==> src/rtl/l2_request_arbiter.sv <==
// l2_request_arbiter: shares one L1->L2 read-miss channel between the instruction
// cache (INS) and the data cache (DAT). It uses round-robin grant and allows one
// outstanding L2 transaction at a time. The response goes back to the owning requester.
// Optional build macro: L2_ARBITER_GRANT_COUNTERS_EN adds per-requester grant counters.
module l2_request_arbiter #(
  parameter int unsigned ADDRESS_WIDTH = 32,
  parameter int unsigned L2_BUS_WIDTH  = 32,
  parameter int unsigned COUNTER_WIDTH = 32
) (
  input  logic                     CLK,
  input  logic                     RST,
  // Instruction cache side
  input  logic                     ADDRESS_TO_L2_VALID_INS,
  output logic                     ADDRESS_TO_L2_READY_INS,
  input  logic [ADDRESS_WIDTH-3:0] ADDRESS_TO_L2_INS,
  output logic                     DATA_FROM_L2_VALID_INS,
  input  logic                     DATA_FROM_L2_READY_INS,
  // Data cache side
  input  logic                     ADDRESS_TO_L2_VALID_DAT,
  output logic                     ADDRESS_TO_L2_READY_DAT,
  input  logic [ADDRESS_WIDTH-3:0] ADDRESS_TO_L2_DAT,
  output logic                     DATA_FROM_L2_VALID_DAT,
  input  logic                     DATA_FROM_L2_READY_DAT,
  // Shared response data to both caches
  output logic [L2_BUS_WIDTH-1:0]  DATA_FROM_L2,
  // L2 side
  output logic                     ADDRESS_TO_L2_VALID,
  input  logic                     ADDRESS_TO_L2_READY,
  output logic [ADDRESS_WIDTH-3:0] ADDRESS_TO_L2,
  input  logic                     DATA_FROM_L2_VALID_IN,
  output logic                     DATA_FROM_L2_READY,
  input  logic [L2_BUS_WIDTH-1:0]  DATA_FROM_L2_IN,
  // Status
  output logic                     ARBITER_BUSY,
  output logic                     L2_OWNER
`ifdef L2_ARBITER_GRANT_COUNTERS_EN
  ,
  output logic [COUNTER_WIDTH-1:0] GRANT_COUNT_INS,
  output logic [COUNTER_WIDTH-1:0] GRANT_COUNT_DAT
`endif
);

  typedef enum logic [1:0] {StIdle, StAddr, StResp} state_e;

  state_e                   state_q, state_d;
  logic                     owner_q, owner_d;  // 0 = INS, 1 = DAT
  logic                     prio_q, prio_d;    // requester that wins a tie
  logic [ADDRESS_WIDTH-3:0] addr_q, addr_d;

  logic grant_ins, grant_dat;
  logic resp_ready;

  // Reject configurations that leave no room for a word address or a counter.
  if (ADDRESS_WIDTH < 3 || COUNTER_WIDTH < 1 || L2_BUS_WIDTH < 1) begin : g_bad_cfg
    $error("l2_request_arbiter: illegal parameter values");
  end

  // Tie-break with the priority pointer only when both requesters are valid.
  assign grant_ins = ADDRESS_TO_L2_VALID_INS && (!ADDRESS_TO_L2_VALID_DAT || !prio_q);
  assign grant_dat = ADDRESS_TO_L2_VALID_DAT && (!ADDRESS_TO_L2_VALID_INS || prio_q);

  assign resp_ready = owner_q ? DATA_FROM_L2_READY_DAT : DATA_FROM_L2_READY_INS;

  // Upstream handshake outputs, L2 request outputs and response routing
  assign ADDRESS_TO_L2_READY_INS = (state_q == StIdle) && grant_ins;
  assign ADDRESS_TO_L2_READY_DAT = (state_q == StIdle) && grant_dat;
  assign ADDRESS_TO_L2_VALID     = (state_q == StAddr);
  assign ADDRESS_TO_L2           = addr_q;
  assign DATA_FROM_L2_VALID_INS  = (state_q == StResp) && !owner_q && DATA_FROM_L2_VALID_IN;
  assign DATA_FROM_L2_VALID_DAT  = (state_q == StResp) && owner_q && DATA_FROM_L2_VALID_IN;
  assign DATA_FROM_L2_READY      = (state_q == StResp) && resp_ready;
  assign DATA_FROM_L2            = DATA_FROM_L2_IN;
  assign ARBITER_BUSY            = (state_q != StIdle);
  assign L2_OWNER                = owner_q;

  // Next-state logic: grant in IDLE, hold address until L2 takes it, wait for response
  always_comb begin
    state_d = state_q;
    owner_d = owner_q;
    prio_d  = prio_q;
    addr_d  = addr_q;
    unique case (state_q)
      StIdle: begin
        if (grant_ins || grant_dat) begin
          state_d = StAddr;
          owner_d = grant_dat;
          prio_d  = !grant_dat;
          addr_d  = grant_dat ? ADDRESS_TO_L2_DAT : ADDRESS_TO_L2_INS;
        end
      end
      StAddr: begin
        if (ADDRESS_TO_L2_READY) state_d = StResp;
      end
      StResp: begin
        if (DATA_FROM_L2_VALID_IN && resp_ready) state_d = StIdle;
      end
      default: state_d = StIdle;
    endcase
  end

  // State registers; reset abandons any in-flight transaction
  always_ff @(posedge CLK) begin
    if (RST) begin
      state_q <= StIdle;
      owner_q <= 1'b0;
      prio_q  <= 1'b0;
      addr_q  <= '0;
    end else begin
      state_q <= state_d;
      owner_q <= owner_d;
      prio_q  <= prio_d;
      addr_q  <= addr_d;
    end
  end

`ifdef L2_ARBITER_GRANT_COUNTERS_EN
  logic [COUNTER_WIDTH-1:0] cnt_ins_q, cnt_dat_q;

  // Count upstream handshakes per requester; wraps naturally at all-ones
  always_ff @(posedge CLK) begin
    if (RST) begin
      cnt_ins_q <= '0;
      cnt_dat_q <= '0;
    end else begin
      if (ADDRESS_TO_L2_READY_INS) cnt_ins_q <= cnt_ins_q + COUNTER_WIDTH'(1);
      if (ADDRESS_TO_L2_READY_DAT) cnt_dat_q <= cnt_dat_q + COUNTER_WIDTH'(1);
    end
  end

  assign GRANT_COUNT_INS = cnt_ins_q;
  assign GRANT_COUNT_DAT = cnt_dat_q;
`endif

endmodule

==> config.mk <==
export PLATFORM = asap7
export DESIGN_NAME = l2_request_arbiter
export DESIGN_NICKNAME = d
export VERILOG_FILES = /design/src/rtl/l2_request_arbiter.sv
export SDC_FILE = /design/constraint.sdc
export NUM_CORES = 1
export LEC_CHECK = 0
export BUFFER_PORTS_ARGS = -buffer_cell BUFx2_ASAP7_75t_R
export CAP_MARGIN = 20
export CORE_MARGIN = 0.5
export CORE_UTILIZATION = 45
export CORNER = WC
export CTS_BUF_LIST = BUFx4_ASAP7_75t_R BUFx8_ASAP7_75t_R
export DETAILED_ROUTE_END_ITERATION = 16
export GPL_TIMING_DRIVEN = 0
export HOLD_SLACK_MARGIN = 12.0
export PLACE_DENSITY_LB_ADDON = 0.2
export RECOVER_POWER = 25
export SYNTH_ARGS = -nofsm -noshare
export SYNTH_HDL_FRONTEND = slang
export SYNTH_SLANG_ARGS = --single-unit
==> constraint.sdc <==
# times in ps, capacitances in fF
create_clock -name CLK -period 990 [get_ports CLK]
set_input_delay 49.5 -clock CLK [delete_from_list [all_inputs] [get_ports CLK]]
set_output_delay 49.5 -clock CLK [all_outputs]
set_load 1 [all_outputs]
# Word-level counts from Yosys, hierarchy flattened
# Index checks and enable logic that the tools add are counted.
dict set report totals {
  elab_cells 37
  out_inout_bits 70
  register_bits 34
  inputBits 100
}
dict set report op_classes {
  n_mux 6
  eq_ne 5
  reduce_logical 22
}
# cell n
set op_table {}
lappend op_table {{$mux 30} 1}
lappend op_table {{$logic_and 1x1->1} 10}
lappend op_table {{$mux 2} 3}
lappend op_table {{$ne 2x1->1 const B} 3}
lappend op_table {{$pmux 2 s3} 1}
lappend op_table {{$logic_not 1->1} 5}
lappend op_table {{$logic_or 1x1->1} 3}
lappend op_table {{$reduce_and 3->1} 1}
lappend op_table {{$eq 2x1->1 const B} 1}
lappend op_table {{$eq 2x2->1 const B} 1}
lappend op_table {{$logic_not 2->1} 1}
lappend op_table {{$reduce_and 2->1} 1}
lappend op_table {{$reduce_bool 2->1} 1}
lappend op_table {{$mux 1} 1}

# Longest topological paths before layout
# Gate-level depths: netlist of run 1.
dict set report depth {
  ltp_word 6
  mapped_depth 6
  ltp_nobuf 4
}

# Least setup slack after synthesis of run 1
# OpenSTA, ideal clock, no wires.
dict set report synth_path {
  path_type {reg2reg}
  from {reg state_q[1]}
  to {reg addr_q[10] (netlist: ADDRESS_TO_L2[10])}
  path_stages_with_launch 6
  slack_ps 647.8
  setup_time_ps 27.9
  period_less_slack_ps 342.2
  t_required_ps 962.1
  n_path_buf 1
  arrival_time_ps 314.4
  cell_sequence {DFFHQNx1 > AND3x1 > OA21x2 > BUFx2 > AO222x2 > AND2x4}
}
dict set report synth_via {
  elab_chain_cells 2
}
# item line
set synth_lines {}
lappend synth_lines {{start: declaration} 45} ;# state_e state_q, state_d;
lappend synth_lines {{start signal: assignment} 104} ;# state_q <= StIdle;
lappend synth_lines {{start signal: assignment} 109} ;# state_q <= state_d;
lappend synth_lines {{$logic_not 2->1} 82} ;# unique case (state_q)
lappend synth_lines {{$reduce_and 2->1 (no line)} n/a}
lappend synth_lines {{end signal: assignment} 112} ;# addr_q <= addr_d;
lappend synth_lines {{end: declaration} 48} ;# logic [ADDRESS_WIDTH-3:0] addr_q, addr_d;
# No other way between the ends.
# A chain may end at the register's enable or synchronous reset.

# Worst setup path in the final report of run 1
dict set report layout_path {
  from {reg state_q[1]}
  to {out ADDRESS_TO_L2_READY_INS}
}
dict set report layout_via {
  elab_chain_cells 2
}
# item line
set layout_lines {}
lappend layout_lines {{$logic_not 2->1} 65} ;# assign ADDRESS_TO_L2_READY_INS = (state_q == StIdle) && grant_ins;
lappend layout_lines {{$logic_and 1x1->1} 65}
lappend layout_lines {{end: declaration} 14} ;# output logic ADDRESS_TO_L2_READY_INS,
# No other way between the ends.

==> qor_table.md, run 1 <==
| Quantity | Reported |
|:---|:---|
| Pin slew with the least headroom to its limit | 102 ps |
| Fraction of layout instances using a drive strength above 1 | 72.2% |
| Startpoint Class | flop |
| Count of input and output buffers | 137 |
| Core Region | 57.6 um^2 |
| Final slew viol count | 0 |
| Total routing resource utilization after global routing | 9.96% |
| Shortest period the worst path allows | 438 ps |
| Drt via density | 5.88 |
| Number of buffers and inverters on the critical path | 2 |
| Number of nets at the end of the flow | 459 |
| Violation count after the first detailed-route iteration | 38 |
| Worst Slack Setup Final | 552 ps |
| Maximum number of pins on one net before global-route repair | 11 |
| Mean instance size in the synthesized netlist | 0.126 um^2 |
| Post-synthesis cell area | 26.7 um^2 |
| Worst setup slack after placement | 619 ps |
| Sink Count | 34 |
| Count of state elements after synthesis | 34 |
| Crit share post-route | 44.3% |
| LEAKAGE | 506 nW |
| Max-cap check violation count | 0 |
| Average wire per standard cell | 1.44 um |
| Status | finished, final reports clean |
| Tightest Hold Check Type | input port to flop |
| Cts repair resizes | 0 |
| Total of fill cells in the finished design | 357 |
| Clock skew | 4.47 ps |
| Flop-to-flop setup slack | 618 ps |
| Data required time of the worst path | 941 ps |
| Remaining Overflow, GRT | 0 |
| Power Density | 2260 nW/um^2 |
| Largest fanout on the critical path | 10 |
| H-tree depth | 2 |
| Final setup vio count | 0 |
| Share of the yosys chip area belonging to registers | 37.2% |
| Clock Tree Root | BUFx4_ASAP7_75t_R |
| First drt pass iteration count | 3 |
| Clock Tree Buf Depth | 2 |
| Maximum cell stage delay along the critical path | 120 ps |
| Ports | 170 |
| TritonCTS clock tree | built |
| Die height | 8.70 um |
| Max Clk Rate | 2280 MHz |
| Peak supply drop | 0.584 mV |
| Number of global-route vias before repair | 2,534 |
| Routed vias | 2,447 |
| Master of the slowest instance on the critical path | DFFHQNx1_ASAP7_75t_R |
| Number of buffers inserted during clock tree synthesis | 5 |
| Final wirelength | 601 um |
| Syn Nets | 312 |
| Post-layout power | 0.0887 mW |
| Footprint of the flip-flops and latches | 9.91 um^2 |
| Antenna cell count | 0 |
| Area of the multi-input gates | 11.8 um^2 |
| Number of remaining DRC errors | 0 |
| Warnings from Yosys | 1 |
| Crit-path cells | AND3x1 > OA21x2 > BUFx2 > BUFx2 |
| Final hold viol count | 0 |
| Critical path arrival | 389 ps |
| Antenna Violating Nets Remaining | 0 |
| Unique cell type count in the Yosys netlist | 19 |
| Unrepaired setup endpoints after global routing | no |
| Clock-pin slew of the registers on the worst-case setup and hold paths | 30 ps |
| Most prevalent standard cell on the critical path | BUFx2_ASAP7_75t_R |
| Gate Count Post-Synth | 212 |
| First-pass GRT wire length | 983 um |
| P&R area growth vs syn | 47.4% |
| Worst max-slew margin expressed relative to the limit | 68.0% |
| Crit-path leading delay family | flip-flops |
| Setup TNS | 0 ps |
| Effective utilization at floorplan | 46.3% |
| Die area | 75.6 um^2 |
| Clock Latency Late Sink | 78 ps |
| Path type of the worst setup path | flop to output port |
| Final HPWL DP | 483 um |
| Global placer's final weighted congestion | 0.526 |
| Endpoint type of the worst setup path | output port |
| Rows | 28 |
| Chip width | 8.70 um |
-- synth_stat cells (all sizes together) --
cell type  number  area [um^2]
AOI21           1        0.117
AO22           17         2.23
AO222          13         2.27
AOI211          3        0.525
BUF            45         3.40
OA211           1        0.117
INV            36         1.57
NOR2            1       0.0875
OR3             1       0.0875
OA21           20         2.04
AND2           32         3.50
AO21            2        0.175
AND4            2        0.204
DFFHQN         34         9.91
AND3            3        0.262
NAND2           1        0.146
-- path summary, 6_finish.rpt --
kind / startpoint / endpoint / depth (start not counted)
worst min-delay path: DATA_FROM_L2_VALID_IN / state_q[1] / 3
worst max-delay path: state_q[1] / ADDRESS_TO_L2_READY_INS / 4
worst min register to register: L2_OWNER / L2_OWNER / 1
worst max register to register: state_q[1] / ADDRESS_TO_L2[18] / 5
-- layout by cell type, fill, tap and decap left out, drive strengths merged --
cell / synthesis / final
NOR2: 1 / 1
AOI211: 3 / 3
OR3: 1 / 1
AO222: 13 / 13
BUF: 45 / 192
AO22: 17 / 17
AND4: 2 / 2
AND2: 32 / 32
INV: 36 / 37
AND3: 3 / 3
OA21: 20 / 20
OA211: 1 / 1
AO21: 2 / 2
AOI21: 1 / 1
DFFHQN: 34 / 34
NAND2: 1 / 1
-- worst reg2reg max path, stage by stage (launching register included) --
cell,delay [ps]
DFFHQNx1_ASAP7_75t_R,120
AND3x1_ASAP7_75t_R,52
OA21x2_ASAP7_75t_R,46
BUFx2_ASAP7_75t_R,56
AO222x2_ASAP7_75t_R,54
AND2x4_ASAP7_75t_R,28
-- metal layers --
layer / up-vias / routed length, um / global-route usage, % / part of all wire [%]
M7: - / 0 / 0 / 0
M6: 0 / 0 / 0 / 0
M5: 0 / 55 / 5.38 / 9.2
M4: 104 / 78 / 5.96 / 13
M3: 224 / 272 / 18.7 / 45
M2: 1146 / 194 / 19.1 / 32
M1: 973 / - / - / -
-- flip-flops by register name, summed over array words and instances (netlist names) --
signal / cells
ADDRESS_TO_L2: 30
L2_OWNER: 1
prio_q: 1
state_q: 2
-- stage by stage --
step	utilization [%]	area [um^2]	cells	hold slack [ps]
after CTS	68.2	39.3	416	29.2
after global placement	66.5	38.3	405	71.6
after floorplan	-	26.7	212	40.8
after detailed placement	66.5	38.3	405	72.1
after global routing	68.2	39.3	416	28.8
final	68.2	39.3	416	29.9
-- area by class of cell --
type | count | share of cell area [%]
buffer | 45 | 8.65
clock buffer | 7 | 1.82
clock inverter | 1 | 0.186
inverter | 36 | 4.01
multi-input combinational | 97 | 30.0
sequential | 34 | 25.2
tap | 56 | 4.16
timing repair buffer | 140 | 26.0
-- what timing repair did --
| action | in CTS | in global routing |
|---|---|---|
| hold buffers | 3 | 0 |
| hold endpoints to repair | 2 | 0 |
| setup buffers | 0 | 0 |
-- cell families (layout without fill, tap and decap cells) --
family                 after synthesis  in the layout  synth area share [%]
AO/OA/AOI/OAI                       57             57                  28.1
AND/OR/NAND/NOR                     40             40                  16.1
buffers and inverters               81            229                  18.7
flip-flops                          34             34                  37.2
-- where the power goes --
| group | switching (mW) | total [mW] | internal [mW] |
|---|---|---|---|
| logic | 0.0118 | 0.0303 | 0.0181 |
| clock network | 0.0103 | 0.0205 | 0.0102 |
| registers | 0.00112 | 0.0378 | 0.0366 |
No activity file was read; power rests on OpenSTA's default activity.
==> run 2: changes to the inputs <==
Settings changed: CORE_UTILIZATION 45 to 38.
Clock period 990 ps to 360 ps, I/O delays scaled along.
==> run 2 against run 1 <==
Effect of this change: non-clock buffer count increased by 71; sequential share of layout area decreased by 3.1 points; cell area increased by 14%; clock power increased to 2.9 times the previous value; sequential power increased to 2.8 times the previous value; flip-flop and latch count unchanged; clock-buffer cell count unchanged; first-iteration DRC count decreased by 68%; combinational power increased to 3.2 times the previous value; routed wire length increased by 14%; setup slack got worse by 540 ps; critical endpoint is now ADDRESS_TO_L2[9]; largest power group unchanged.
==> qor_table.md, run 2 (synthesized netlist as in run 1, its figures left out) <==
| Quantity | Reported | Change |
|:---|:---|:---|
| Chip width | 9.37 um | +7.8% |
| Number of remaining DRC errors | 0 | unchanged |
| Number of nets at the end of the flow | 530 | +15% |
| Peak supply drop | 1.84 mV | +210% |
| Rows | 30 | +7.1% |
| Hold path depth | 4 | +1 |
| Clock-pin slew of the registers on the worst-case setup and hold paths | 31 ps | +2 ps |
| Tightest Hold Check Type | input port to flop |  |
| Path type of the worst setup path | flop to flop |  |
| Clock Tree Root | BUFx4_ASAP7_75t_R |  |
| Crit-path leading delay family | flip-flops |  |
| FF-to-FF path depth | 6 | +1 |
| Placed insts | 409 | +0.99% |
| Shortest period the worst path allows | 346 ps |  |
| Maximum cell stage delay along the critical path | 103 ps | -17 ps |
| Worst hold start | ADDRESS_TO_L2_VALID_DAT |  |
| Final setup vio count | 0 | unchanged |
| Unrepaired setup endpoints after global routing | yes |  |
| Ports | 170 | unchanged |
| P&R area growth vs syn | 68.3% |  |
| Endpoint type of the worst setup path | flop |  |
| Placed cell area | 38.4 um^2 | +0.30% |
| Most prevalent standard cell on the critical path | OA21x2_ASAP7_75t_R |  |
| Total routing resource utilization after global routing | 9.98% | +0.013 points |
| H-tree depth | 2 | unchanged |
| Psw | 0.0678 mW | +190% |
| Share of power burned in registers | 39.9% | -2.7 points |
| Clock skew | 4.36 ps | -0.102 ps |
| First-pass GRT wire length | 1150 um | +17% |
| Startpoint Class | flop |  |
| Maximum number of pins on one net before global-route repair | 11 | unchanged |
| Violation count after the first detailed-route iteration | 12 | -68% |
| Clock Tree Buf Depth | 2 | unchanged |
| Count of input and output buffers | 137 | unchanged |
| Routed vias | 2,767 | +13% |
| Die area | 87.9 um^2 | +16% |
| Average wire per standard cell | 1.40 um | -3.2% |
| Largest fanout on the critical path | 9 | -1 |
| Leading cell type in the layout, fill and taps excluded | BUFx2_ASAP7_75t_R |  |
| Drt via density | 5.64 | -4.2% |
| Antenna Violating Nets Remaining | 0 | unchanged |
| Data required time of the worst path | 420 ps | -521 ps |
| Net Sw Frac | 26.1% | -0.094 points |
| Critical path arrival | 406 ps | +17 ps |
| Crit-path cells | AND3x1 > OA21x2 > BUFx6f > BUFx3 > AND2x2 > OA21x2 |  |
| LEAKAGE | 586 nW | +16% |
| Global placer's final weighted congestion | 0.543 | +3.3% |
| Master of the slowest instance on the critical path | DFFHQNx1_ASAP7_75t_R |  |
| TritonCTS clock tree | built |  |
| Comb pwr share | 37.1% | +2.9 points |
| Total of fill cells in the finished design | 379 | +6.2% |
| Max-cap check violation count | 0 | unchanged |
| Final slew viol count | 0 | unchanged |
| Crit share post-route | 96.1% |  |
| Number of buffers and inverters on the critical path | 2 | unchanged |
| Number of global-route vias before repair | 2,946 | +16% |
| Design Area, Final | 44.8 um^2 | +14% |
| Sink Count | 34 | unchanged |
| Number of buffers inserted during clock tree synthesis | 5 | unchanged |
| Final hold viol count | 0 | unchanged |
| Die height | 9.37 um | +7.8% |
| Effective utilization at floorplan | 39.6% | -6.7 points |
| Pin slew with the least headroom to its limit | 87.8 ps | -14.6 ps |
| Cell-internal power | 0.191 mW | +190% |
| Antenna cell count | 0 | unchanged |
| Flop-to-flop setup slack | 14 ps | -604 ps |
| Final wirelength | 687 um | +14% |
| Commonest cells after routing, fill and taps aside | BUFx2_ASAP7_75t_R (246), INVx1_ASAP7_75t_R (35), DFFHQNx1_ASAP7_75t_R (34) |  |
| Flip-flop count of the largest register, all copies and words added | 30 | unchanged |
| Clock power frac | 23.0% | -0.2 points |
| Count of non-filler cells in the finished layout | 491 | +18% |
| Final HPWL DP | 489 um | +1.2% |
| Launch instance of the worst register-to-register path | state_q[1] |  |
| Clock Latency Late Sink | 78 ps | about the same |
| Worst max-slew margin expressed relative to the limit | 72.6% | +4.6 points |
| Capture endpoint of the worst hold path | prio_q |  |
| Max Clk Rate | 2890 MHz |  |
| Fraction of layout instances using a drive strength above 1 | 77.0% | +4.8 points |
| Power Density | 5790 nW/um^2 | +160% |
| Status | finished, final reports clean |  |
| Capture instance of the worst register-to-register path | ADDRESS_TO_L2[9] |  |
| First drt pass iteration count | 3 | unchanged |
| Core Region | 67.4 um^2 | +17% |
| Remaining Overflow, GRT | 0 | unchanged |
-- run 2: cell types whose count changed in the layout (fill, tap and decap cells not counted), moves of 2 or more --
| cell | delta |
|---|---|
| BUFx3_ASAP7_75t_R | +4 |
| BUFx6f_ASAP7_75t_R | +2 |
| BUFx2_ASAP7_75t_R | +65 |
| INVx2_ASAP7_75t_R | +2 |
-- run 2: metal layers --
layer / up-vias / track usage, % / wire [um]
M5: 0 / 4.70 / 57
M6: 0 / 0 / 0
M2: 1317 / 18.7 / 225
M1: 1115 / - / -
M7: - / 0 / 0
M4: 102 / 5.12 / 83
M3: 233 / 20.2 / 320
-- run 2: cell type report --
class / count / area [um^2] / share of cell area [%]
Buffer: 45 / 3.48 / 7.77
Clock buffer: 7 / 0.787 / 1.76
Clock inverter: 1 / 0.0583 / 0.130
Inverter: 36 / 1.59 / 3.54
Multi-Input combinational cell: 97 / 11.8 / 26.2
Sequential cell: 34 / 9.91 / 22.1
Tap cell: 60 / 1.75 / 3.90
Timing Repair Buffer: 211 / 15.5 / 34.6
-- run 2: power by group through the flow --
stage                     registers [mW]  logic (mW)  clock network (mW)
final                              0.104      0.0964              0.0596
after CTS                          0.104      0.0949              0.0604
after global routing               0.104       0.101              0.0636
after global placement             0.107      0.0824                   0
after floorplan                    0.107      0.0535                   0
after detailed placement           0.107      0.0829                   0
-- run 2: worst min-delay path: stages --
cell and delay (ps):
BUFx2_ASAP7_75t_R 21, OA211x2_ASAP7_75t_R 37, NOR2x1_ASAP7_75t_R 12, OA21x2_ASAP7_75t_R 34
-- run 2: worst max-delay path by stage --
stage          startpoint  slack, ps                       to  cells past startpoint
2_1_floorplan  state_q[1]         18        ADDRESS_TO_L2[10]                      5
3_3_place_gp   state_q[1]        -10        ADDRESS_TO_L2[18]                      5
3_5_place_dp   state_q[1]        -12        ADDRESS_TO_L2[20]                      5
4_1_cts        state_q[0]         -5  ADDRESS_TO_L2_READY_INS                      5
5_1_grt        state_q[0]       -0.1  ADDRESS_TO_L2_READY_DAT                      5
6_report       state_q[1]         14         ADDRESS_TO_L2[9]                      6
-- run 2: stage by stage --
step | power [mW] | util [%] | TNS [ps] | setup WS (ps) | hold WS [ps]
detailed placement | 0.190 | 57.0 | -140 | -12.1 | 41.4
floorplan | 0.160 | - | 0 | 17.8 | 9.32
global route | 0.269 | 66.6 | -0.122 | -0.122 | 19.8
global placement | 0.189 | 57.0 | -88.0 | -9.51 | 40.8
finish | 0.260 | 66.6 | 0 | 13.9 | 20.9
CTS | 0.259 | 66.0 | -4.69 | -4.69 | 20.2
-- run 2: timing repair --
action,in CTS,in global routing
setup buffers,3,4
hold buffers,67,0
hold endpoints to repair,33,0
setup endpoints to repair,28,20
gates resized for setup,5,4
pin swaps,0,1
